This design was run with modified .lib files in place of the original ASAP7 PDK's. Gate delays, capacitances and power were changed (see the excerpt below), so these are not the results of the original ASAP7. The PDK's .lef, .gds and wire RC files are unchanged.

[src/rtl/d2l_pkg.sv]
// Shared definitions for the D2L master: FSM state encoding and frame timing.
package d2l_pkg;
  typedef enum logic [1:0] {
    ST_IDLE,
    ST_SELECT,
    ST_DATA,
    ST_GUARD
  } d2l_state_e;

  localparam int GUARD_CYCLES = 2;

  // One bit leaves on each line per DATA cycle.
  function automatic int data_cycles(input int data_width);
    return data_width / 2;
  endfunction

  function automatic int idx_width(input int n);
    return (n > 1) ? $clog2(n) : 1;
  endfunction
endpackage

[src/rtl/d2l_rr_arbiter.sv]
// Round-robin selector: grants the first requester at or after ptr, wrapping.
module d2l_rr_arbiter
  import d2l_pkg::*;
#(
  parameter int N = 4,
  localparam int IW = idx_width(N)
) (
  input  logic [N-1:0]  req,
  input  logic [IW-1:0] ptr,
  output logic [N-1:0]  grant,
  output logic [IW-1:0] idx,
  output logic          any
);
  // Scan from the farthest offset down so the requester nearest ptr wins last.
  always_comb begin
    grant = '0;
    idx   = '0;
    any   = 1'b0;
    for (int k = N - 1; k >= 0; k--) begin
      if (req[(int'(ptr) + k) % N]) begin
        grant = N'(1) << ((int'(ptr) + k) % N);
        idx   = IW'((int'(ptr) + k) % N);
        any   = 1'b1;
      end
    end
  end
endmodule

[src/rtl/d2l_master.sv]
// D2L master: arbitrates requesters round-robin and shifts each payload out
// as bit pairs on two lines under an active-low per-slave chip select.
module d2l_master
  import d2l_pkg::*;
#(
  parameter int DATA_WIDTH = 8,
  parameter int NUM_REQ    = 4,
  parameter int NUM_SLAVES = 4,
  localparam int DEST_W = idx_width(NUM_SLAVES),
  localparam int REQ_W  = idx_width(NUM_REQ)
) (
  input  logic                          sclk,
  input  logic                          rstn,
  input  logic [NUM_REQ-1:0]            req_valid,
  input  logic [NUM_REQ*DATA_WIDTH-1:0] req_data,
  input  logic [NUM_REQ*DEST_W-1:0]     req_dest,
  output logic [NUM_REQ-1:0]            req_ready,
  output logic                          OutLine0,
  output logic                          OutLine1,
  output logic [NUM_SLAVES-1:0]         CS,
  output logic                          busy,
  output logic                          done,
  output logic [REQ_W-1:0]              done_id,
  output logic                          dest_err
);
  localparam int DATA_CYCLES = data_cycles(DATA_WIDTH);
  localparam int CNT_MAX     = (DATA_CYCLES > GUARD_CYCLES) ? DATA_CYCLES : GUARD_CYCLES;
  localparam int CNT_W       = idx_width(CNT_MAX);

  d2l_state_e            state_reg;
  logic [REQ_W-1:0]      ptr_reg;
  logic [REQ_W-1:0]      id_reg;
  logic [DATA_WIDTH-1:0] data_reg;
  logic [CNT_W-1:0]      cnt_reg;
  logic [NUM_SLAVES-1:0] cs_reg;
  logic                  line0_reg, line1_reg;
  logic                  done_reg, dest_err_reg;
  logic [REQ_W-1:0]      done_id_reg;

  logic [DATA_WIDTH-1:0] data_arr [NUM_REQ];
  logic [DEST_W-1:0]     dest_arr [NUM_REQ];

  for (genvar gi = 0; gi < NUM_REQ; gi++) begin : g_unpack
    assign data_arr[gi] = req_data[gi*DATA_WIDTH +: DATA_WIDTH];
    assign dest_arr[gi] = req_dest[gi*DEST_W +: DEST_W];
  end

  logic [NUM_REQ-1:0] grant;
  logic [REQ_W-1:0]   win_idx;
  logic               win_any;

  d2l_rr_arbiter #(.N(NUM_REQ)) u_arb (
    .req   (req_valid),
    .ptr   (ptr_reg),
    .grant (grant),
    .idx   (win_idx),
    .any   (win_any)
  );

  logic                  idle;
  logic [DEST_W-1:0]     win_dest;
  logic                  dest_bad;
  logic [REQ_W-1:0]      win_ptr_next, id_ptr_next;

  assign idle         = (state_reg == ST_IDLE);
  assign win_dest     = dest_arr[win_idx];
  assign dest_bad     = (int'(win_dest) >= NUM_SLAVES);
  assign win_ptr_next = (win_idx == REQ_W'(NUM_REQ - 1)) ? '0 : win_idx + 1'b1;
  assign id_ptr_next  = (id_reg == REQ_W'(NUM_REQ - 1)) ? '0 : id_reg + 1'b1;
  assign req_ready    = (rstn && idle) ? grant : '0;

  always_ff @(posedge sclk) begin
    if (!rstn) begin
      state_reg    <= ST_IDLE;
      ptr_reg      <= '0;
      id_reg       <= '0;
      data_reg     <= '0;
      cnt_reg      <= '0;
      cs_reg       <= '1;
      line0_reg    <= 1'b0;
      line1_reg    <= 1'b0;
      done_reg     <= 1'b0;
      done_id_reg  <= '0;
      dest_err_reg <= 1'b0;
    end else begin
      done_reg     <= 1'b0;
      dest_err_reg <= 1'b0;
      case (state_reg)
        ST_IDLE: begin
          if (win_any) begin
            if (dest_bad) begin
              // Unroutable request is consumed but never framed.
              dest_err_reg <= 1'b1;
              ptr_reg      <= win_ptr_next;
            end else begin
              data_reg  <= data_arr[win_idx];
              id_reg    <= win_idx;
              cs_reg    <= ~(NUM_SLAVES'(1) << win_dest);
              state_reg <= ST_SELECT;
            end
          end
        end
        ST_SELECT: begin
          {line1_reg, line0_reg} <= data_reg[DATA_WIDTH-1 -: 2];
          data_reg  <= data_reg << 2;
          cnt_reg   <= '0;
          state_reg <= ST_DATA;
        end
        ST_DATA: begin
          if (cnt_reg == CNT_W'(DATA_CYCLES - 1)) begin
            cs_reg    <= '1;
            line0_reg <= 1'b0;
            line1_reg <= 1'b0;
            cnt_reg   <= '0;
            state_reg <= ST_GUARD;
          end else begin
            {line1_reg, line0_reg} <= data_reg[DATA_WIDTH-1 -: 2];
            data_reg <= data_reg << 2;
            cnt_reg  <= cnt_reg + 1'b1;
          end
        end
        ST_GUARD: begin
          if (cnt_reg == CNT_W'(GUARD_CYCLES - 1)) begin
            done_reg    <= 1'b1;
            done_id_reg <= id_reg;
            ptr_reg     <= id_ptr_next;
            state_reg   <= ST_IDLE;
          end else begin
            cnt_reg <= cnt_reg + 1'b1;
          end
        end
        default: state_reg <= ST_IDLE;
      endcase
    end
  end

  assign OutLine0 = line0_reg;
  assign OutLine1 = line1_reg;
  assign CS       = cs_reg;
  assign busy     = !idle;
  assign done     = done_reg;
  assign done_id  = done_id_reg;
  assign dest_err = dest_err_reg;
endmodule

[config.mk]
export PLATFORM = asap7
export DESIGN_NAME = d2l_master
export DESIGN_NICKNAME = d
export VERILOG_FILES = /design/src/rtl/d2l_pkg.sv /design/src/rtl/d2l_rr_arbiter.sv /design/src/rtl/d2l_master.sv
export SDC_FILE = /design/constraint.sdc
export NUM_CORES = 1
export LEC_CHECK = 0
export BC_NLDM_LIB_FILES = /design/modified/asap7sc7p5t_AO_RVT_FF_nldm_211120.lib /design/modified/asap7sc7p5t_INVBUF_RVT_FF_nldm_220122.lib /design/modified/asap7sc7p5t_OA_RVT_FF_nldm_211120.lib /design/modified/asap7sc7p5t_SIMPLE_RVT_FF_nldm_211120.lib /design/modified/asap7sc7p5t_SEQ_RVT_FF_nldm_220123.lib
export BUFFER_PORTS_ARGS = -buffer_cell BUFx2_ASAP7_75t_R
export CAP_MARGIN = 20
export CORE_MARGIN = 1
export CORE_UTILIZATION = 55
export CORNER = BC
export CTS_BUF_LIST = BUFx4_ASAP7_75t_R
export CTS_CLUSTER_DIAMETER = 8
export DETAILED_ROUTE_END_ITERATION = 16
export HOLD_SLACK_MARGIN = 6.0
export PLACE_DENSITY = 0.94
export SYNTH_ARGS = -nofsm -noshare
export SYNTH_HDL_FRONTEND = slang
export SYNTH_SLANG_ARGS = --single-unit
[constraint.sdc]
# times in ps, capacitances in fF
create_clock -name sclk -period 577 [get_ports sclk]
set_input_delay 115.4 -clock sclk [delete_from_list [all_inputs] [get_ports sclk]]
set_output_delay 115.4 -clock sclk [all_outputs]
set_load 1 [all_outputs]
[asap7_excerpts/config.mk]
# From asap7/config.mk (excerpt)
# A value set with ?= is a default, which the design's own settings replace.
export DONT_USE_CELLS          = *x1p*_ASAP7* *xp*_ASAP7*
export DONT_USE_CELLS          += SDF* ICG*
export IO_PLACER_H             ?= M4
export IO_PLACER_V             ?= M5
export MIN_ROUTING_LAYER       ?= M2
export MIN_CLK_ROUTING_LAYER   ?= M4
export MAX_ROUTING_LAYER       ?= M7
[asap7_excerpts/tech.lef]
# From asap7/lef/asap7_tech_1x_201209.lef (excerpt)
LAYER M1
  TYPE ROUTING ;
  DIRECTION VERTICAL ;
  PITCH 0.036 ;
  WIDTH 0.018 ;
END M1
LAYER M2
  TYPE ROUTING ;
  DIRECTION HORIZONTAL ;
  WIDTH 0.018 ;
  PITCH 0.045 0.036 ;
END M2
LAYER M3
  TYPE ROUTING ;
  DIRECTION VERTICAL ;
  PITCH 0.036 ;
  WIDTH 0.018 ;
END M3
LAYER M4
  TYPE ROUTING ;
  DIRECTION HORIZONTAL ;
  PITCH 0.048 ;
  WIDTH 0.024 ;
END M4
LAYER M5
  TYPE ROUTING ;
  DIRECTION VERTICAL ;
  PITCH 0.048 ;
  WIDTH 0.024 ;
END M5
LAYER M6
  TYPE ROUTING ;
  DIRECTION HORIZONTAL ;
  PITCH 0.064 ;
  WIDTH 0.032 ;
END M6
LAYER M7
  TYPE ROUTING ;
  DIRECTION VERTICAL ;
  PITCH 0.064 ;
  WIDTH 0.032 ;
  TYPE ROUTING ;
  DIRECTION VERTICAL ;
END M7
# From asap7/lef/asap7sc7p5t_28_R_1x_220121a.lef (excerpt)
SITE asap7sc7p5t
  CLASS CORE ;
  SIZE 0.054 BY 0.270 ;
END asap7sc7p5t
[asap7_excerpts/setRC.tcl]
# From asap7/setRC.tcl (excerpt)
# Resistance in kohm and capacitance in fF, per um of wire. Final timing uses extracted values instead.
set_layer_rc -layer M2 -resistance 4.62311E-02 -capacitance 1.84542E-01
set_layer_rc -layer M3 -resistance 3.63251E-02 -capacitance 1.53955E-01
set_layer_rc -layer M4 -resistance 2.03083E-02 -capacitance 1.89434E-01
set_layer_rc -layer M5 -resistance 1.93005E-02 -capacitance 1.71593E-01
set_layer_rc -layer M6 -resistance 1.18619E-02 -capacitance 1.76146E-01
set_layer_rc -layer M7 -resistance 1.25311E-02 -capacitance 1.47030E-01
set_wire_rc -signal -resistance 3.23151E-02 -capacitance 1.73323E-01
set_wire_rc -clock -resistance 5.13971E-02 -capacitance 1.44549E-01
[asap7_excerpts/modified/cells.lib]
/* Modified .lib (not the original ASAP7 values) */
/* An excerpt, not the whole library; the values are the modified ones that the flow read. Cells:
   for some kinds of gate, the type with the most instances after synthesis (run 1). It also covers
   part of the worst setup path after layout (run 1). Some of that path's arcs have their delay
   table, with only the index points near the path's slews and loads. Where several tables fit an
   arc's edges, the slowest sets its delay; tables that set no delay on this path are left out. The
   other tables are samples, cut to their first index points. All files have the units and
   conditions of the first. Other cells, attributes and tables are omitted. */
/* /design/modified/asap7sc7p5t_AO_RVT_FF_nldm_211120.lib (modified) */
library (asap7sc7p5t_AO_RVT_FF_nldm_211120) {
  delay_model : table_lookup;
  capacitive_load_unit (1,ff);
  leakage_power_unit : "1pW";
  time_unit : "1ps";
  voltage_unit : "1V";
  input_threshold_pct_fall : 50;
  input_threshold_pct_rise : 50;
  nom_voltage : 0.77;
  output_threshold_pct_fall : 50;
  output_threshold_pct_rise : 50;
  slew_lower_threshold_pct_fall : 10;
  slew_lower_threshold_pct_rise : 10;
  slew_upper_threshold_pct_fall : 90;
  slew_upper_threshold_pct_rise : 90;
  lu_table_template (delay_template_7x7_x1) {
    variable_1 : input_net_transition;
    variable_2 : total_output_net_capacitance;
  }
  power_lut_template (power_template_7x7_x1) {
    variable_1 : input_transition_time;
    variable_2 : total_output_net_capacitance;
  }
  cell (AO21x1_ASAP7_75t_R) {
    area : 0.08748;
    leakage_power () {
      value : 114.821;
    }
    pin (Y) {
      direction : output;
      function : "(A1 * A2) + (B)";
      timing () {
        related_pin : "A1";
        timing_sense : positive_unate;
        timing_type : combinational;
        cell_rise (delay_template_7x7_x1) {
          index_1 ("5, 10");
          index_2 ("0.72, 1.44");
          values ( \
            "21.0424, 24.9243", \
            "22.5407, 26.4289" \
          );
        }
      }
      internal_power () {
        related_pin : "B";
        when : "(!A1 * !A2)";
        rise_power (power_template_7x7_x1) {
          index_1 ("5, 10, 20");
          index_2 ("0.72, 1.44, 2.88");
          values ( \
            "0.183108, 0.191722, 0.199192", \
            "0.174316, 0.181404, 0.189136", \
            "0.169168, 0.175593, 0.183759" \
          );
        }
      }
    }
    pin (A1) {
      direction : input;
      capacitance : 0.576607;
    }
    pin (A2) {
      direction : input;
      capacitance : 0.589781;
    }
    pin (B) {
      direction : input;
      capacitance : 0.590051;
    }
  }
}
/* /design/modified/asap7sc7p5t_INVBUF_RVT_FF_nldm_220122.lib (modified) */
library (asap7sc7p5t_INVBUF_RVT_FF_nldm_211120) {
  lu_table_template (delay_template_7x7_x1) {
    variable_1 : input_net_transition;
    variable_2 : total_output_net_capacitance;
  }
  cell (BUFx2_ASAP7_75t_R) {
    area : 0.0729;
    leakage_power () {
      value : 147.864;
    }
    pin (Y) {
      direction : output;
      function : "A";
      timing () {
        related_pin : "A";
        timing_sense : positive_unate;
        timing_type : combinational;
        cell_rise (delay_template_7x7_x1) {
          index_1 ("5, 10, 20, 40");
          index_2 ("1.44, 2.88");
          values ( \
            "22.2011, 26.2022", \
            "24.8687, 28.8597", \
            "29.5963, 33.5623", \
            "36.0146, 40.1083" \
          );
        }
      }
    }
    pin (A) {
      direction : input;
      capacitance : 0.646287;
    }
  }
  cell (INVx1_ASAP7_75t_R) {
    area : 0.04374;
    leakage_power () {
      value : 31.3116;
    }
    pin (Y) {
      direction : output;
      function : "!A";
      timing () {
        related_pin : "A";
        timing_sense : negative_unate;
        timing_type : combinational;
        cell_rise (delay_template_7x7_x1) {
          index_1 ("5, 10, 20");
          index_2 ("0.72, 1.44, 2.88");
          values ( \
            "8.08245, 11.1557, 17.1736", \
            "10.3825, 13.7727, 19.7635", \
            "13.6376, 18.1407, 25.2367" \
          );
        }
      }
    }
    pin (A) {
      direction : input;
      capacitance : 0.663205;
    }
  }
}
/* /design/modified/asap7sc7p5t_OA_RVT_FF_nldm_211120.lib (modified) */
library (asap7sc7p5t_OA_RVT_FF_nldm_211120) {
  lu_table_template (delay_template_7x7_x1) {
    variable_1 : input_net_transition;
    variable_2 : total_output_net_capacitance;
  }
  power_lut_template (power_template_7x7_x1) {
    variable_1 : input_transition_time;
    variable_2 : total_output_net_capacitance;
  }
  cell (OA211x2_ASAP7_75t_R) {
    area : 0.11664;
    pin (Y) {
      direction : output;
      function : "(A1 * B * C) + (A2 * B * C)";
      timing () {
        related_pin : "B";
        timing_sense : positive_unate;
        timing_type : combinational;
        when : "(A1 * !A2 * C)";
        cell_rise (delay_template_7x7_x1) {
          index_1 ("10, 20, 40, 80");
          index_2 ("1.44, 2.88");
          values ( \
            "27.0961, 30.802", \
            "29.8503, 33.5569", \
            "34.1598, 37.898", \
            "40.2133, 44.0762" \
          );
        }
      }
    }
    pin (A1) {
      direction : input;
      capacitance : 0.508696;
    }
    pin (A2) {
      direction : input;
      capacitance : 0.536194;
    }
    pin (B) {
      direction : input;
      capacitance : 0.410796;
    }
    pin (C) {
      direction : input;
      capacitance : 0.420425;
    }
  }
  cell (OA21x2_ASAP7_75t_R) {
    area : 0.10206;
    leakage_power () {
      value : 208.372;
    }
    pin (Y) {
      direction : output;
      function : "(A1 * B) + (A2 * B)";
      timing () {
        related_pin : "B";
        timing_sense : positive_unate;
        timing_type : combinational;
        when : "(A1 * !A2)";
        cell_rise (delay_template_7x7_x1) {
          index_1 ("10, 20");
          index_2 ("1.44, 2.88");
          values ( \
            "22.1089, 25.3975", \
            "24.4218, 27.7057" \
          );
        }
      }
      internal_power () {
        related_pin : "B";
        when : "(!A1 * A2)";
        rise_power (power_template_7x7_x1) {
          index_1 ("5, 10");
          index_2 ("1.44, 2.88, 5.76");
          values ( \
            "0.338283, 0.353938, 0.371383", \
            "0.329091, 0.343707, 0.362079" \
          );
        }
      }
    }
    pin (A1) {
      direction : input;
      capacitance : 0.581256;
    }
    pin (A2) {
      direction : input;
      capacitance : 0.609581;
    }
    pin (B) {
      direction : input;
      capacitance : 0.598142;
    }
  }
}
/* /design/modified/asap7sc7p5t_SIMPLE_RVT_FF_nldm_211120.lib (modified) */
library (asap7sc7p5t_SIMPLE_RVT_FF_nldm_250407) {
  lu_table_template (delay_template_7x7) {
    variable_1 : input_net_transition;
    variable_2 : total_output_net_capacitance;
  }
  cell (AND2x2_ASAP7_75t_R) {
    area : 0.08748;
    cell_leakage_power : 95.959;
    leakage_power () {
      value : 95.959;
    }
    pin (Y) {
      direction : output;
      function : "(A * B)";
    }
    pin (A) {
      direction : input;
      capacitance : 0.582493;
    }
    pin (B) {
      direction : input;
      capacitance : 0.594321;
    }
  }
  cell (AND3x1_ASAP7_75t_R) {
    area : 0.08748;
    pin (Y) {
      direction : output;
      function : "(A * B * C)";
      timing () {
        related_pin : "A";
        timing_sense : positive_unate;
        timing_type : combinational;
        cell_rise (delay_template_7x7) {
          index_1 ("80, 160");
          index_2 ("1.44, 2.88, 5.76");
          values ( \
            "39.0558, 44.8009, 55.1369", \
            "47.8605, 53.72, 64.041" \
          );
        }
      }
    }
    pin (A) {
      direction : input;
      capacitance : 0.672922;
    }
    pin (B) {
      direction : input;
      capacitance : 0.63082;
    }
    pin (C) {
      direction : input;
      capacitance : 0.66478;
    }
  }
  cell (NAND2x1_ASAP7_75t_R) {
    area : 0.08748;
    cell_leakage_power : 97.8506;
    leakage_power () {
      value : 97.8506;
    }
    pin (Y) {
      direction : output;
      function : "(!A) + (!B)";
      timing () {
        related_pin : "A";
        timing_sense : negative_unate;
        timing_type : combinational;
        cell_rise (delay_template_7x7) {
          index_1 ("5, 10, 20");
          index_2 ("0.72, 1.44");
          values ( \
            "7.91004, 9.95234", \
            "9.58186, 11.6364", \
            "12.5402, 14.9847" \
          );
        }
      }
    }
    pin (A) {
      direction : input;
      capacitance : 1.1653;
    }
    pin (B) {
      direction : input;
      capacitance : 1.16699;
    }
  }
  cell (NOR2x1_ASAP7_75t_R) {
    area : 0.08748;
    cell_leakage_power : 40.8269;
    leakage_power () {
      value : 40.8269;
    }
    pin (Y) {
      direction : output;
      function : "(!A * !B)";
      timing () {
        related_pin : "A";
        timing_sense : negative_unate;
        timing_type : combinational;
        cell_rise (delay_template_7x7) {
          index_1 ("5, 10");
          index_2 ("0.72, 1.44, 2.88");
          values ( \
            "7.41358, 9.47765, 13.5147", \
            "8.74522, 10.8752, 14.9324" \
          );
        }
      }
    }
    pin (A) {
      direction : input;
      capacitance : 1.26375;
    }
    pin (B) {
      direction : input;
      capacitance : 1.28086;
    }
  }
  cell (OR4x1_ASAP7_75t_R) {
    area : 0.10206;
    cell_leakage_power : 97.6548;
    leakage_power () {
      value : 97.6548;
    }
    pin (Y) {
      direction : output;
      function : "(A) + (B) + (C) + (D)";
      timing () {
        related_pin : "A";
        timing_sense : positive_unate;
        timing_type : combinational;
        cell_rise (delay_template_7x7) {
          index_1 ("5, 10, 20");
          index_2 ("0.72, 1.44, 2.88");
          values ( \
            "13.3919, 16.157, 21.3426", \
            "15.3054, 18.0738, 23.2746", \
            "17.943, 20.7666, 26.0117" \
          );
        }
      }
    }
    pin (A) {
      direction : input;
      capacitance : 0.56496;
    }
    pin (B) {
      direction : input;
      capacitance : 0.527735;
    }
    pin (C) {
      direction : input;
      capacitance : 0.526607;
    }
    pin (D) {
      direction : input;
      capacitance : 0.542181;
    }
  }
  cell (TIELOx1_ASAP7_75t_R) {
    area : 0.04374;
    cell_leakage_power : 1.75863;
    leakage_power () {
      value : 1.75863;
    }
    pin (L) {
      direction : output;
      function : "0";
    }
  }
  cell (XNOR2x2_ASAP7_75t_R) {
    area : 0.16038;
    cell_leakage_power : 211.48;
    leakage_power () {
      value : 211.48;
    }
    pin (Y) {
      direction : output;
      function : "(A * B) + (!A * !B)";
      timing () {
        related_pin : "A";
        timing_sense : non_unate;
        timing_type : combinational;
        cell_rise (delay_template_7x7) {
          index_1 ("5, 10");
          index_2 ("1.44, 2.88");
          values ( \
            "27.7853, 30.8236", \
            "29.3335, 32.3791" \
          );
        }
      }
    }
    pin (A) {
      direction : input;
      capacitance : 1.04977;
    }
    pin (B) {
      direction : input;
      capacitance : 0.98391;
    }
  }
}
/* /design/modified/asap7sc7p5t_SEQ_RVT_FF_nldm_220123.lib (modified) */
library (asap7sc7p5t_SEQ_RVT_FF_nldm_220123) {
  lu_table_template (delay_template_7x7) {
    variable_1 : input_net_transition;
    variable_2 : total_output_net_capacitance;
  }
  power_lut_template (passive_power_template_7x1) {
    variable_1 : input_transition_time;
  }
  cell (DFFHQNx1_ASAP7_75t_R) {
    area : 0.2916;
    leakage_power () {
      value : 138.642;
    }
    pin (QN) {
      direction : output;
      function : "IQN";
      timing () {
        related_pin : "CLK";
        timing_sense : non_unate;
        timing_type : rising_edge;
        cell_rise (delay_template_7x7) {
          index_1 ("40, 80, 160");
          index_2 ("5.76, 11.52, 23.04");
          values ( \
            "77.942, 98.8454, 138.681", \
            "84.2643, 105.154, 145.005", \
            "92.4787, 113.388, 153.24" \
          );
        }
      }
    }
    pin (CLK) {
      direction : input;
      capacitance : 0.605532;
      internal_power () {
        when : "(!D * !QN)";
        fall_power (passive_power_template_7x1) {
          index_1 ("5, 10, 20");
          values ( \
            "1.06571, 1.05711, 1.04945" \
          );
        }
      }
    }
    pin (D) {
      direction : input;
      capacitance : 0.720766;
    }
    ff (IQN,IQNN) {
      clocked_on : "CLK";
      next_state : "!D";
    }
  }
}
Results with the modified .lib:
# --- After elaboration in Yosys (flattened, before gate mapping) ---
# Cells that the tools add are included.
totals:
  reg_bits: 25
  in_bits: 46
  output_inout_bits: 15
  word_cells: 107
classes:
  n_addsub: 5
  order_cmp: 5
  n_eq_ne: 11
  shifts: 5
  n_mux: 49
  bitwise_logic: 5
  n_reduce_logical: 17
op_table:
  columns: ["op", "count"]
  rows:
  - ["1-bit by 32-bit left shift with 4-bit output (first input constant)", 3]
  - ["8-bit 2-to-1 mux", 4]
  - ["4-bit 2-to-1 mux", 7]
  - ["2-bit 2-to-1 mux", 12]
  - ["8-bit case mux with 3 select lines", 1]
  - ["8-bit binary-select mux with 2-bit select", 1]
  - ["1-bit 2-to-1 mux", 14]
  - ["3-bit by 4-bit less-than comparator with 1-bit output (second input constant)", 3]
  - ["3-bit AND reduction", 3]
  - ["1-bit binary-select mux with 2-bit select", 4]
  - ["2-bit == test (second input constant)", 4]
  - ["2-bit != test (second input constant)", 4]
  - ["2-bit case mux with 4 select lines", 1]
  - ["4-bit case mux with 2 select lines", 1]
  - ["2-bit AND reduction", 4]
  - ["1-bit by 2-bit left shift with 4-bit output (first input constant)", 2]
  - ["2-bit by 1-bit adder with 2-bit output (second input constant)", 3]
  - ["2-bit case mux with 3 select lines", 1]
  - ["3-bit nonzero test", 2]
  - ["2-bit OR reduction", 3]
  - ["2-bit adder (second input constant)", 2]
  - ["2-bit binary-select mux with 2-bit select", 1]
  - ["2-bit by 1-bit == test with 1-bit output (second input constant)", 2]
  - ["4-bit NOT", 1]
  - ["other kinds (10)", 14]

# --- Longest topological paths before layout ---
# Gate-level depths: netlist (run 1).
depth:
  ltp_word: 18
  depth_mapped: 9

# --- Modules after synthesis ---
# A second synthesis (run 1) with hierarchy kept.
unflattened:
  cells_unflattened: 242
  hier_area_um2: 28.139
modules_own_cells:
  columns: ["mod", "instances", "cells_per_inst", "area_each_um2"]
  rows:
  - ["d2l_master", 1, 209, 24.830]
  - ["d2l_rr_arbiter", 1, 33, 3.310]

# --- Worst setup path before layout (run 1) ---
# No wires, ideal clock.
synth_path:
  path_type: "input to register"
  start: "input req_valid[2]"
  end: "register cs_reg[0] (netlist: CS[0])"
  arrival_time_ps: 354.9
  required_ps: 556.8
  slack_ps: 202.0
  cell_stages: 8
  n_path_buf: 2
  path_cell_list: "INVx1 OA211x2 BUFx6f OAI21x1 BUFx6f AOI211x1 AOI21x1 OA21x2"
synth_between:
  elab_chain_cells: 15
synth_lines:
  columns: ["item", "line", "text"]
  rows:
  - ["start: declaration", "d2l_master.sv:14", "input logic [NUM_REQ-1:0] req_valid,"]
  - ["1-bit binary-select mux with 2-bit select", "d2l_rr_arbiter.sv:20", "if (req[(int'(ptr) + k) % N]) begin"]
  - ["1-bit 2-to-1 mux (implied by the code) (2 in series)", "d2l_rr_arbiter.sv:20", null]
  - ["2-bit 2-to-1 mux (4 in series)", "d2l_rr_arbiter.sv:20", null]
  - ["2-bit NOT with 3-bit output (implied by the code)", "d2l_master.sv:66", "assign win_dest = dest_arr[win_idx];"]
  - ["2-bit binary-select mux with 2-bit select", "d2l_master.sv:66", null]
  - ["2-bit 2-to-1 mux (implied by the code) (2 in series)", "d2l_master.sv:66", null]
  - ["1-bit by 2-bit left shift with 4-bit output", "d2l_master.sv:98", "cs_reg <= ~(NUM_SLAVES'(1) << win_dest);"]
  - ["4-bit NOT", "d2l_master.sv:98", null]
  - ["4-bit 2-to-1 mux", "d2l_master.sv:90", "if (win_any) begin"]
  - ["4-bit case mux with 2 select lines", "d2l_master.sv:88", "case (state_reg)"]
  - ["end signal: assignment", "d2l_master.sv:98", null]
  - ["end: declaration", "d2l_master.sv:35", "logic [NUM_SLAVES-1:0] cs_reg;"]
# Several ways; a longest one is shown, not always the timed one. The select of a mux whose other input is x is not followed.
# A chain may end at the register's enable or synchronous reset.

# --- Worst setup path in the final report (run 1) ---
layout_path:
  start: "register state_reg[1]"
  end: "output req_ready[1]"
layout_between:
  elab_chain_cells: 3
layout_lines:
  columns: ["item", "line", "text"]
  rows:
  - ["start: declaration", "d2l_master.sv:30", "d2l_state_e state_reg;"]
  - ["start signal: assignment", "d2l_master.sv:74", "state_reg <= ST_IDLE;"]
  - ["start signal: assignment", "d2l_master.sv:99", "state_reg <= ST_SELECT;"]
  - ["start signal: assignment", "d2l_master.sv:107", "state_reg <= ST_DATA;"]
  - ["2-bit zero test", "d2l_master.sv:65", "assign idle = (state_reg == ST_IDLE);"]
  - ["1-bit logical AND", "d2l_master.sv:70", "assign req_ready = (rstn && idle) ? grant : '0;"]
  - ["4-bit 2-to-1 mux", "d2l_master.sv:70", null]
  - ["end: declaration", "d2l_master.sv:17", "output logic [NUM_REQ-1:0] req_ready,"]
# No other way between the ends.

# --- Use of the excerpt's cells after synthesis (run 1) ---
synth_cells_by_type:
  columns: ["cell_type", "count", "total_area_um2"]
  rows:
  - ["OA21x2", 27, 2.756]
  - ["OA211x2", 26, 3.033]
  - ["INVx1", 26, 1.137]
  - ["DFFHQNx1", 25, 7.290]
  - ["AO21x1", 23, 2.012]
  - ["NAND2x1", 12, 1.050]
  - ["BUFx2", 11, 0.802]
  - ["AND2x2", 9, 0.787]
  - ["AND3x1", 6, 0.525]
  - ["NOR2x1", 6, 0.525]
  - ["OR4x1", 2, 0.204]
  - ["XNOR2x2", 1, 0.160]
  - ["TIELOx1", 1, 0.044]
  - ["types not in the excerpt (21)", 46, 6.780]
  - ["total", 221, 27.104]

# --- Cell delays on the worst setup path of the routed design (run 1) ---
# Extracted parasitics: loads include the wires, and delays are computed at the effective capacitance, not at the whole load.
layout_path_start:
  path_type: "register to output"
  launch_clock_arrival_ps: 75.9
layout_arcs:
  columns: ["cell_type", "arc", "edge_in_out", "input_wire_delay_ps", "in_slew_ps", "load_cap_fF", "cell_delay_ps", "out_arrival_ps"]
  rows:
  - ["DFFHQNx1", "CLK->QN", "rise->rise", 0.0, 40.5, 10.48, 94.8, 170.7]
  - ["AND3x1", "A->Y", "rise->rise", 0.8, 93.9, 3.16, 47.1, 218.6]
  - ["OA211x2", "B->Y", "rise->rise", 0.5, 31.4, 0.67, 30.3, 249.4]
  - ["OA21x2", "B->Y", "rise->rise", 0.1, 11.8, 1.10, 21.7, 271.1]
  - ["BUFx2", "A->Y", "rise->rise", 0.2, 10.9, 1.37, 25.1, 296.4]
layout_path_end:
  arrival_time_ps: 296.5
  required_ps: 461.6
  slack_ps: 165.1

Results with the modified .lib:
==> key figures, run 1 <==
Timing
  – Worst-margin pin slew: 133 ps
  – Setup violations, final: 0
  – Fin. max-slew vios: 0
  – Max transition margin: 0.584
  – Hold Fails Final Rpt: 0
  – Period minus WS final: 412 ps
  – RSZ-0062 raised after global routing: false
  – FMAX: 2430 MHz
  – Crit share post-route: 0.714
  – Sum Neg Setup Slack: 0 ps
  – Worst Clk Skew: 6.31 ps

Min path
  – Hold depth: 1
  – Worst Hold Endpoint: CS[3]
  – Worst Hold Launch: CS[3]
  – HP Class: register to register

Placed design
  – PortBufs: 59
  – Placed inst area: 31.3 um2
  – Detailed Place HPWL: 443 um
  – Routability congestion estimate from global placement: 0.522

Route
  – Drt first pass iters: 4
  – Detailed router's first-iteration violation count: 51
  – Post-Route WL: 554 um
  – Vias: 2199
  – Routed vias/inst: 6.94
  – DR WL/cell: 1.75 um
  – Drc violations: 0
  – Antenna viol nets, final: 0

Clock network
  – Clock-pin slew on the worst setup and hold paths: 41 ps
  – Hold_buf cts: 0
  – Number of gates resized after CTS: 0
  – TritonCTS clock tree: done
  – Setup bufs post-CTS: 0
  – Worst-Skew Late Latency: 76 ps
  – Bufs on Longest Clock Path: 2
  – Clock sinks: 25
  – CTS root buf: BUFx4
  – H-tree Lvls: 1
  – TritonCTS Buffers: 3

Synth
  – Largest family of logic cells by synthesized area: compound AO/OA/AOI/OAI gates
  – Simple-Gate Fraction of Synth Area: 0.146
  – Synth Warn #: 1
  – Ys flop type: DFFHQNx1
  – Syn_nets: 267
  – Register area share after synthesis: 0.269
  – Asr flop ratio synth: 0
  – Distinct cells, synth: 34
  – Seq cells post-synth: 25
  – Post-synthesis adder-cell area fraction: 0
  – XOR/XNOR Fraction of Synth Area: 0.0118
  – Avg Synthesized Cell Area: 0.123 um2
  – Gate Count Post-Synth: 221
  – Synthesized cell area: 27.1 um2
  – Area fraction in compound gates after synthesis: 0.466

GRT
  – Total global routing overflow: 0
  – First-pass GRT wire length: 892 um
  – Vias in the first global route: 2109
  – Gr usage total: 0.0859
  – Largest net degree at the start of global routing: 25

Floorplanning
  – Die ar.: 81.3 um2
  – Core Region: 47.0 um2
  – DIE WIDTH: 9.02 um
  – Die extent in y: 9.02 um
  – Row cnt: 25
  – IO Pins: 61
  – Initial core utilization: 0.576

Setup path
  – Largest fanout on the critical path: 12
  – Slowest CP cell: DFFHQNx1
  – Top Family by Delay on Critical Path: flip-flops
  – Critical R2R Capture: CS[2]
  – Startpoint class of the critical path: register
  – R2R Setup Slk: 192 ps
  – Critical path startpoint: state_reg[1]
  – Worst EP arrival: 297 ps
  – CP max stage delay: 95 ps
  – WP buf/inv: 1
  – Worst path required time: 462 ps
  – Register-to-Register Path Depth: 5
  – Crit-path cells: AND3x1, OA211x2, OA21x2, BUFx2
  – Setup crit end kind: primary output
  – Start of the worst register-to-register path: ptr_reg[0]
  – Crit Path Class: register to primary output

Run
  – Max-Cap Viols: 0

Final layout
  – Nets@finish: 314
  – Synthesis-to-finish area growth: 17.7%
  – Commonest non-fill, non-tap cell in the layout: BUFx2
  – Most frequent cells in the layout: BUFx2, OA21x2, INVx1, OA211x2, DFFHQNx1
  – ANT cells: 0
  – Filler Cell Count: 256
  – Final Instance Area: 31.9 um2
  – Largest register FFs: 8
  – Layout cell share with drive strength beyond 1: 0.536

Run status
  – Status: complete, no violations

Pwr
  – PwrDens: 7780 nW/um2
  – Leak: 26.6 nW
  – Worst vdd ir: 2.18 mV
-- area by class of cell --
cell class                      count  area (um2)  share of cell area
Inverter                           28        1.27              0.0398
Tap cell                           50        1.46              0.0457
Timing Repair Buffer               59        4.30               0.135
Clock inverter                      1       0.321              0.0101
Sequential cell                    25        7.29               0.229
Tie cell                            1      0.0437             0.00137
Clock buffer                        3       0.306             0.00960
Multi-Input combinational cell    150        16.9               0.530
-- stage by stage --
step / cells / utilization / hold slack [ps] / power [mW] / setup slack [ps]
2_1_floorplan: 221 / - / 49.3 / 0.196 / 202
4_1_cts: 317 / 0.678 / 54.5 / 0.248 / 164
5_1_grt: 317 / 0.678 / 56.8 / 0.254 / 155
3_5_place_dp: 313 / 0.665 / 51.2 / 0.209 / 134
6_report: 317 / 0.678 / 55.0 / 0.248 / 165
3_3_place_gp: 313 / 0.665 / 51.0 / 0.208 / 143
-- per-layer routing --
layer / part of all wire / wire length (um) / global-route usage
M4: 0.11 / 63 / 0.0339
M6: 0 / 0 / 0
M2: 0.35 / 192 / 0.176
M3: 0.50 / 275 / 0.182
M7: 0 / 0 / 0
M5: 0.042 / 23 / 0.0234
-- cells in the mapped netlist (2+ instances only) --
| library cell | count | share of area |
|---|---|---|
| OA21x2 | 27 | 0.10 |
| INVx1 | 26 | 0.042 |
| OA211x2 | 26 | 0.11 |
| DFFHQNx1 | 25 | 0.27 |
| AO21x1 | 23 | 0.074 |
| NAND2x1 | 12 | 0.039 |
| BUFx2 | 11 | 0.030 |
| AND2x2 | 9 | 0.029 |
| OAI21x1 | 8 | 0.034 |
| AND3x1 | 6 | 0.019 |
| NOR2x1 | 6 | 0.019 |
| OA221x2 | 6 | 0.052 |
| AO211x2 | 4 | 0.034 |
| BUFx6f | 4 | 0.022 |
| OAI22x1 | 4 | 0.022 |
| AOI22x1 | 3 | 0.016 |
| AND4x1 | 2 | 0.0075 |
| AOI21x1 | 2 | 0.0086 |
| OR4x1 | 2 | 0.0075 |
-- worst max-delay path by stage --
stage | cells past startpoint | slack (ps) | to
6_report | 4 | 165 | req_ready[1]
5_1_grt | 4 | 155 | req_ready[1]
2_1_floorplan | 8 | 202 | CS[0]
4_1_cts | 4 | 164 | req_ready[1]
3_3_place_gp | 7 | 143 | CS[0]
3_5_place_dp | 7 | 134 | CS[0]
-- where the power goes --
part           switching, mW  internal, mW
Combinational         0.0337        0.0530
Clock                 0.0248        0.0176
Sequential           0.00761         0.111
Total                 0.0661         0.182
-- cell families (layout without fill, tap and decap cells) --
family,count (synthesis),count (layout)
simple gates,43,43
xor+xnor,2,2
flops,25,25
other cells,1,1
buf+inv,45,91
compound gates,105,105
(Power assumes the default switching activity.)
==> run 2: changes to the inputs <==
--- a/config.mk
+++ b/config.mk
@@ -5,17 +5,18 @@
 export SDC_FILE = /design/constraint.sdc
 export NUM_CORES = 1
 export LEC_CHECK = 0
+export ABC_AREA = 1
 export BC_NLDM_LIB_FILES = /design/modified/asap7sc7p5t_AO_RVT_FF_nldm_211120.lib /design/modified/asap7sc7p5t_INVBUF_RVT_FF_nldm_220122.lib /design/modified/asap7sc7p5t_OA_RVT_FF_nldm_211120.lib /design/modified/asap7sc7p5t_SIMPLE_RVT_FF_nldm_211120.lib /design/modified/asap7sc7p5t_SEQ_RVT_FF_nldm_220123.lib
 export BUFFER_PORTS_ARGS = -buffer_cell BUFx2_ASAP7_75t_R
 export CAP_MARGIN = 20
 export CORE_MARGIN = 1
-export CORE_UTILIZATION = 55
+export CORE_UTILIZATION = 52
 export CORNER = BC
 export CTS_BUF_LIST = BUFx4_ASAP7_75t_R
 export CTS_CLUSTER_DIAMETER = 8
 export DETAILED_ROUTE_END_ITERATION = 16
 export HOLD_SLACK_MARGIN = 6.0
-export PLACE_DENSITY = 0.94
+export PLACE_DENSITY = 0.91
 export SYNTH_ARGS = -nofsm -noshare
 export SYNTH_HDL_FRONTEND = slang
 export SYNTH_SLANG_ARGS = --single-unit
==> constraint.sdc (replaced) <==
# times in ps, capacitances in fF
create_clock -name sclk -period 370 [get_ports sclk]
set_input_delay 74 -clock sclk [delete_from_list [all_inputs] [get_ports sclk]]
set_output_delay 74 -clock sclk [all_outputs]
set_load 1 [all_outputs]
Results with the modified .lib:
==> key figures, run 2 <==
Synth
  – Seq cells post-synth: 25 (unchanged)
  – Synth cell count leaders: INVx1, NAND2x1, OAI21x1, NOR2x1
  – Area fraction in compound gates after synthesis: 0.235 (-0.231)
  – Post-synthesis adder-cell area fraction: 0 (unchanged)
  – Top-area cell type share of the netlist area: 0.204 (-0.0651)
  – Area leader, netlist: DFFHQNx1
  – Most common cell in the netlist: INVx1
  – Asr flop ratio synth: 0 (unchanged)
  – Syn_nets: 373 (+40%)
  – Area contributors post-synth: DFFHQNx1, NAND2x1, OAI21x1, NAND3x1, NOR2x1
  – Simple-Gate Fraction of Synth Area: 0.407 (+0.261)
  – Synthesized cell area: 35.8 um2 (+32%)
  – Register area share after synthesis: 0.204 (-0.0651)
  – Distinct cells, synth: 31 (-8.8%)
  – Largest family of logic cells by synthesized area: simple AND/OR/NAND/NOR gates
  – Gate Count Post-Synth: 327 (+48%)
  – Avg Synthesized Cell Area: 0.109 um2 (-11%)
  – XOR/XNOR Fraction of Synth Area: 0.0135 (+0.00162)
  – Ys flop type: DFFHQNx1
  – Synth Warn #: 1 (unchanged)

Final layout
  – Layout cell share with drive strength beyond 1: 0.373 (-0.163)
  – ANT cells: 0 (unchanged)
  – Filler Cell Count: 346 (+35%)
  – Nets@finish: 455 (+45%)
  – Commonest non-fill, non-tap cell in the layout: INVx1
  – Most frequent cells in the layout: INVx1, NAND2x1, BUFx2
  – Non-filler cells in the finished layout: 468 (+48%)
  – Largest register FFs: 8 (unchanged)
  – Synthesis-to-finish area growth: 24.3%

Floorplanning
  – Initial core utilization: 0.534 (-0.0420)
  – Die extent in y: 10.3 um (+14%)
  – IO Pins: 61 (unchanged)
  – Die ar.: 106 um2 (+30%)
  – Core Region: 66.9 um2 (+42%)
  – DIE WIDTH: 10.3 um (+14%)
  – Row cnt: 30 (+20%)

Setup path
  – Crit Path Class: register to primary output
  – Startpoint class of the critical path: register
  – Worst EP arrival: 365 ps (+68 ps)
  – Top Family by Delay on Critical Path: compound AO/OA/AOI/OAI gates
  – Worst path required time: 296 ps (-166 ps)
  – Setup crit end kind: primary output
  – Crit-path cells: BUFx6f, XNOR2x2, NAND2x1, NAND2x1, AO21x1, OA21x2, NOR3x1, OA21x2, BUFx3
  – Slowest CP cell: DFFHQNx1
  – Largest fanout on the critical path: 6 (-6)
  – CP max stage delay: 72 ps (-23 ps)
  – WP buf/inv: 2 (+1)

Timing
  – Period minus WS final: 439 ps
  – Setup violations, final: 16 (+16)
  – FMAX: 2280 MHz
  – WHS: 47.1 ps (-7.82 ps)
  – RSZ-0062 raised after global routing: true
  – Max transition margin: 0.645 (+0.0612)
  – Worst-margin pin slew: 114 ps (-19.6 ps)
  – Hold Fails Final Rpt: 0 (unchanged)
  – Fin. max-slew vios: 0 (unchanged)
  – Worst setup margin: -68.7 ps (-234 ps)
  – Crit share post-route: 1.19
  – Worst Clk Skew: 4.67 ps (-1.64 ps)

Clock network
  – Bufs on Longest Clock Path: 2 (unchanged)
  – H-tree Lvls: 1 (unchanged)
  – Hold_buf cts: 0 (unchanged)
  – Clock-pin slew on the worst setup and hold paths: 39 ps (-2 ps)
  – TritonCTS Buffers: 3 (unchanged)
  – Worst-Skew Late Latency: 75 ps (about the same)
  – TritonCTS clock tree: done
  – CTS root buf: BUFx4
  – Clock sinks: 25 (unchanged)

Run
  – Max-Cap Viols: 0 (unchanged)

Placed design
  – Worst slack at placement: -5.41 ps (-139 ps)
  – PortBufs: 59 (unchanged)
  – Placed insts: 452 (+44%)
  – Routability congestion estimate from global placement: 0.640 (+23%)
  – Detailed Place HPWL: 587 um (+33%)

Run status
  – Status: complete, but fails checks
  – Failing checks: negative setup slack

Route
  – Drt first pass iters: 3 (-1)
  – Detailed router's first-iteration violation count: 28 (-45%)
  – Post-Route WL: 717 um (+29%)
  – Drc violations: 0 (unchanged)
  – DR WL/cell: 1.53 um (-12%)
  – Antenna viol nets, final: 0 (unchanged)
  – Routed vias/inst: 5.90 (-15%)
  – Vias: 2763 (+26%)

GRT
  – First-pass GRT wire length: 1210 um (+36%)
  – Gr usage total: 0.0845 (-0.00145)
  – Total global routing overflow: 0 (unchanged)
  – Vias in the first global route: 2835 (+34%)
  – Largest net degree at the start of global routing: 21 (-16%)

Pwr
  – Leak: 40.1 nW (+51%)
  – Worst vdd ir: 3.17 mV (+45%)
  – PwrDens: 10600 nW/um2 (+36%)

Min path
  – HP Class: input port to register
-- run 2: final timing paths --
kind	slack (ps)	depth (start not counted)	endpoint	start
max reg2reg	-51	17	CS[0]	ptr_reg[0]
min reg2reg	53	1	cnt_reg[1]	cnt_reg[1]
max	-69	9	req_ready[1]	ptr_reg[0]
min	47	6	CS[3]	req_dest[7]
-- run 2: metal layers --
layer	vias to the layer above	track usage	routed length [um]
M1	1181	-	-
M2	1409	0.163	236
M3	144	0.188	375
M4	29	0.0404	87
M5	0	0.0144	17
M6	0	0	0
M7	-	0	0
-- run 2: cells by family after synthesis --
group / count (synthesis)
AO/OA/AOI/OAI: 76
AND/OR/NAND/NOR: 139
other: 1
flip-flops: 25
XOR/XNOR: 3
buffers and inverters: 83
-- run 2: cell type report --
class | instances | area, um2 | area share
inverters | 70 | 3.32 | 0.0748
flip-flops and latches | 25 | 7.29 | 0.164
clock buffers | 3 | 0.306 | 0.00689
repair buffers | 90 | 7.80 | 0.176
well taps | 60 | 1.75 | 0.0394
clock inverters | 1 | 0.0729 | 0.00164
tie cells | 1 | 0.0437 | 0.000984
multi-input cells | 218 | 23.9 | 0.537
-- run 2: power breakdown --
group          internal (mW)  switching (mW)  leakage [nW]  total (mW)
clock                 0.0259          0.0362         0.435      0.0620
combinational          0.111           0.108          36.1       0.218
sequential             0.180         0.00864          3.63       0.189
-- run 2: timing repair --
item,in CTS,in global routing
gates resized for setup,16,6
setup endpoints to repair,5,16
pin swaps,22,6
gates cloned,1,2
setup buffers,9,0
-- run 2: per-stage QoR --
stage / cell area [um2] / setup TNS, ps / power (mW) / utilization
after floorplan: 35.8 / 0 / 0.361 / -
after global placement: 42.3 / 0 / 0.397 / 0.632
after detailed placement: 42.3 / -10.9 / 0.400 / 0.632
after CTS: 44.1 / -535 / 0.467 / 0.660
after global routing: 44.4 / -900 / 0.482 / 0.664
final: 44.4 / -720 / 0.469 / 0.664
-- run 2: tightest hold or removal path, cell delays in order --
cell	delay, ps
BUFx2	19
NAND2x1	7
NAND3x1	8
NAND2x1	11
OAI21x1	14
NAND2x1	7
==> run 3: changes to the inputs <==
--- a/config.mk
+++ b/config.mk
@@ -15,6 +15,7 @@
 export CTS_BUF_LIST = BUFx4_ASAP7_75t_R
 export CTS_CLUSTER_DIAMETER = 8
 export DETAILED_ROUTE_END_ITERATION = 16
+export GPL_TIMING_DRIVEN = 0
 export HOLD_SLACK_MARGIN = 6.0
 export PLACE_DENSITY = 0.91
 export SYNTH_ARGS = -nofsm -noshare
Results with the modified .lib:
==> key figures, run 3 (same netlist as run 2, synthesis figures left out) <==
Setup path
  – Setup crit end kind: primary output
  – Worst EP arrival: 375 ps (+11 ps)
  – Critical path startpoint: ptr_reg[0]
  – Startpoint class of the critical path: register
  – CP max stage delay: 57 ps (-15 ps)
  – WP buf/inv: 3 (+1)
  – Largest fanout on the critical path: 8 (+2)
  – Start of the worst register-to-register path: ptr_reg[0]
  – Top Family by Delay on Critical Path: compound AO/OA/AOI/OAI gates
  – Worst path required time: 296 ps (about the same)
  – Slowest CP cell: DFFHQNx1
  – Crit-path cells: BUFx6f, BUFx12f, NAND2x2, OAI21x1, NAND2x1, NAND2x1, AO21x1, OA21x2, NOR3x1, OA21x2, BUFx3
  – Crit Path Class: register to primary output

Placed design
  – Detailed Place HPWL: 559 um (-4.8%)
  – PortBufs: 59 (unchanged)
  – Routability congestion estimate from global placement: 0.619 (-3.3%)
  – Placed inst area: 41.8 um2 (-1.1%)

Floorplanning
  – DIE WIDTH: 10.3 um (unchanged)
  – Die extent in y: 10.3 um (unchanged)
  – Initial core utilization: 0.534 (unchanged)
  – Core Region: 66.9 um2 (unchanged)
  – Row cnt: 30 (unchanged)
  – IO Pins: 61 (unchanged)
  – Die ar.: 106 um2 (unchanged)

Final layout
  – Final Instance Area: 46.0 um2 (+3.6%)
  – Commonest non-fill, non-tap cell in the layout: BUFx2
  – Layout cell share with drive strength beyond 1: 0.409 (+0.0361)
  – Final Core Density: 0.688 (+0.0240)
  – Most frequent cells in the layout: BUFx2, INVx1, NAND2x1
  – Nets@finish: 463 (+1.8%)
  – Largest register FFs: 8 (unchanged)
  – ANT cells: 0 (unchanged)
  – Synthesis-to-finish area growth: 28.7%

Pwr
  – Worst vdd ir: 2.77 mV (-13%)
  – Sequential share of power: 0.392 (-0.011)
  – Net Sw Frac: 0.321 (-0.00390)
  – Comb pwr share: 0.471 (+0.006)
  – Clock share of power: 0.137 (+0.005)
  – PwrDens: 10500 nW/um2 (-0.98%)
  – Psw: 0.155 mW (+1.4%)
  – Cell-internal power: 0.327 mW (+3.2%)
  – Leak: 44.3 nW (+10%)

Route
  – Detailed router's first-iteration violation count: 39 (+39%)
  – Vias: 2871 (+3.9%)
  – M2 WL: 256 um (+8.5%)
  – M3 WL: 387 um (+3.2%)
  – Drt first pass iters: 4 (+1)
  – WL M4: 81 um (-6.9%)
  – Post-Route WL: 748 um (+4.3%)
  – Routed vias/inst: 6.03 (+2.2%)
  – DR WL/cell: 1.57 um (+2.6%)
  – Antenna viol nets, final: 0 (unchanged)
  – Drc violations: 0 (unchanged)

Run status
  – Status: complete, but fails checks
  – Failing checks: negative setup slack

Clock network
  – Worst-Skew Late Latency: 75 ps (about the same)
  – TritonCTS clock tree: done
  – CTS root buf: BUFx4
  – Bufs on Longest Clock Path: 2 (unchanged)
  – TritonCTS Buffers: 3 (unchanged)
  – Hold_buf cts: 0 (unchanged)
  – H-tree Lvls: 1 (unchanged)
  – Clock-pin slew on the worst setup and hold paths: 37 ps (about the same)
  – Clock sinks: 25 (unchanged)

GRT
  – Vias in the first global route: 2769 (-2.3%)
  – Total global routing overflow: 0 (unchanged)
  – Largest net degree at the start of global routing: 14 (-33%)
  – First-pass GRT wire length: 1170 um (-3.5%)
  – Gr usage total: 0.0814 (-0.00303)

Timing
  – Sum Neg Setup Slack: -893 ps (-173 ps)
  – Period minus WS final: 449 ps (+10.7 ps)
  – Fin. max-slew vios: 0 (unchanged)
  – Worst Clk Skew: 4.20 ps (-0.470 ps)
  – Worst setup margin: -79.4 ps (-10.7 ps)
  – Setup violations, final: 18 (+2)
  – RSZ-0062 raised after global routing: true
  – Max transition margin: 0.648 (+0.00334)
  – Hold Fails Final Rpt: 0 (unchanged)
  – Worst-margin pin slew: 113 ps (-1.07 ps)
  – Crit share post-route: 1.21 (+0.0290)
  – FMAX: 2230 MHz (-2.4%)

Min path
  – HP Class: input port to register
  – Worst Hold Launch: req_dest[2]

Run
  – Max-Cap Viols: 0 (unchanged)
-- run 3: tightest hold or removal path, cell delays in order --
cell and delay [ps]:
BUFx2 23, NAND2x2 7, NAND3x1 8, NAND3x1 10
OAI21x1 12, NAND2x1 7
-- run 3: through the flow --
step                      hold WS [ps]  worst slack (ps)  power, mW  std cells
after floorplan                   47.6              29.1      0.361        327
after global placement            48.5             -1.44      0.394        446
after detailed placement          50.3             -4.21      0.396        446
after global routing              50.0             -90.9      0.494        476
after CTS                         48.3             -79.8      0.463        460
final                             48.8             -79.4      0.482        476
-- run 3: final timing paths --
kind                  end  slack (ps)  cells after the start
max          req_ready[1]         -79                     11
min                 CS[3]          49                      6
max reg2reg         CS[2]         -52                     17
min reg2reg    cnt_reg[1]          53                      1
-- run 3: timing repair --
item                                   4_1_cts  5_1_grt
setup buffers                               10        9
gates cloned                                 0        7
pin swaps                                   12       14
setup endpoints to repair                    4       18
endpoints found under the hold margin        0        0
gates resized for setup                      9       30
-- run 3: power groups by stage --
stage                     clock [mW]  sequential (mW)  combinational (mW)
final                         0.0661            0.189               0.227
after global routing          0.0699            0.189               0.235
after CTS                     0.0668            0.189               0.208
after detailed placement           0            0.194               0.201
after global placement             0            0.194               0.199
after floorplan                    0            0.194               0.167
-- run 3: area by class of cell --
type	count	area [um2]
timing repair buffer	84	6.91
inverter	70	3.38
sequential	25	7.29
multi-input combinational	219	24.2
buffer	13	2.03
tie	1	0.0437
tap	60	1.75
clock buffer	4	0.408
fill	314	20.9
-- run 3: routing by layer --
metal,vias up,track usage,part of all wire
M1,1199,-,-
M2,1477,0.160,0.34
M3,164,0.174,0.52
M4,31,0.0404,0.11
M5,0,0.0195,0.031
M6,0,0,0
M7,-,0,0
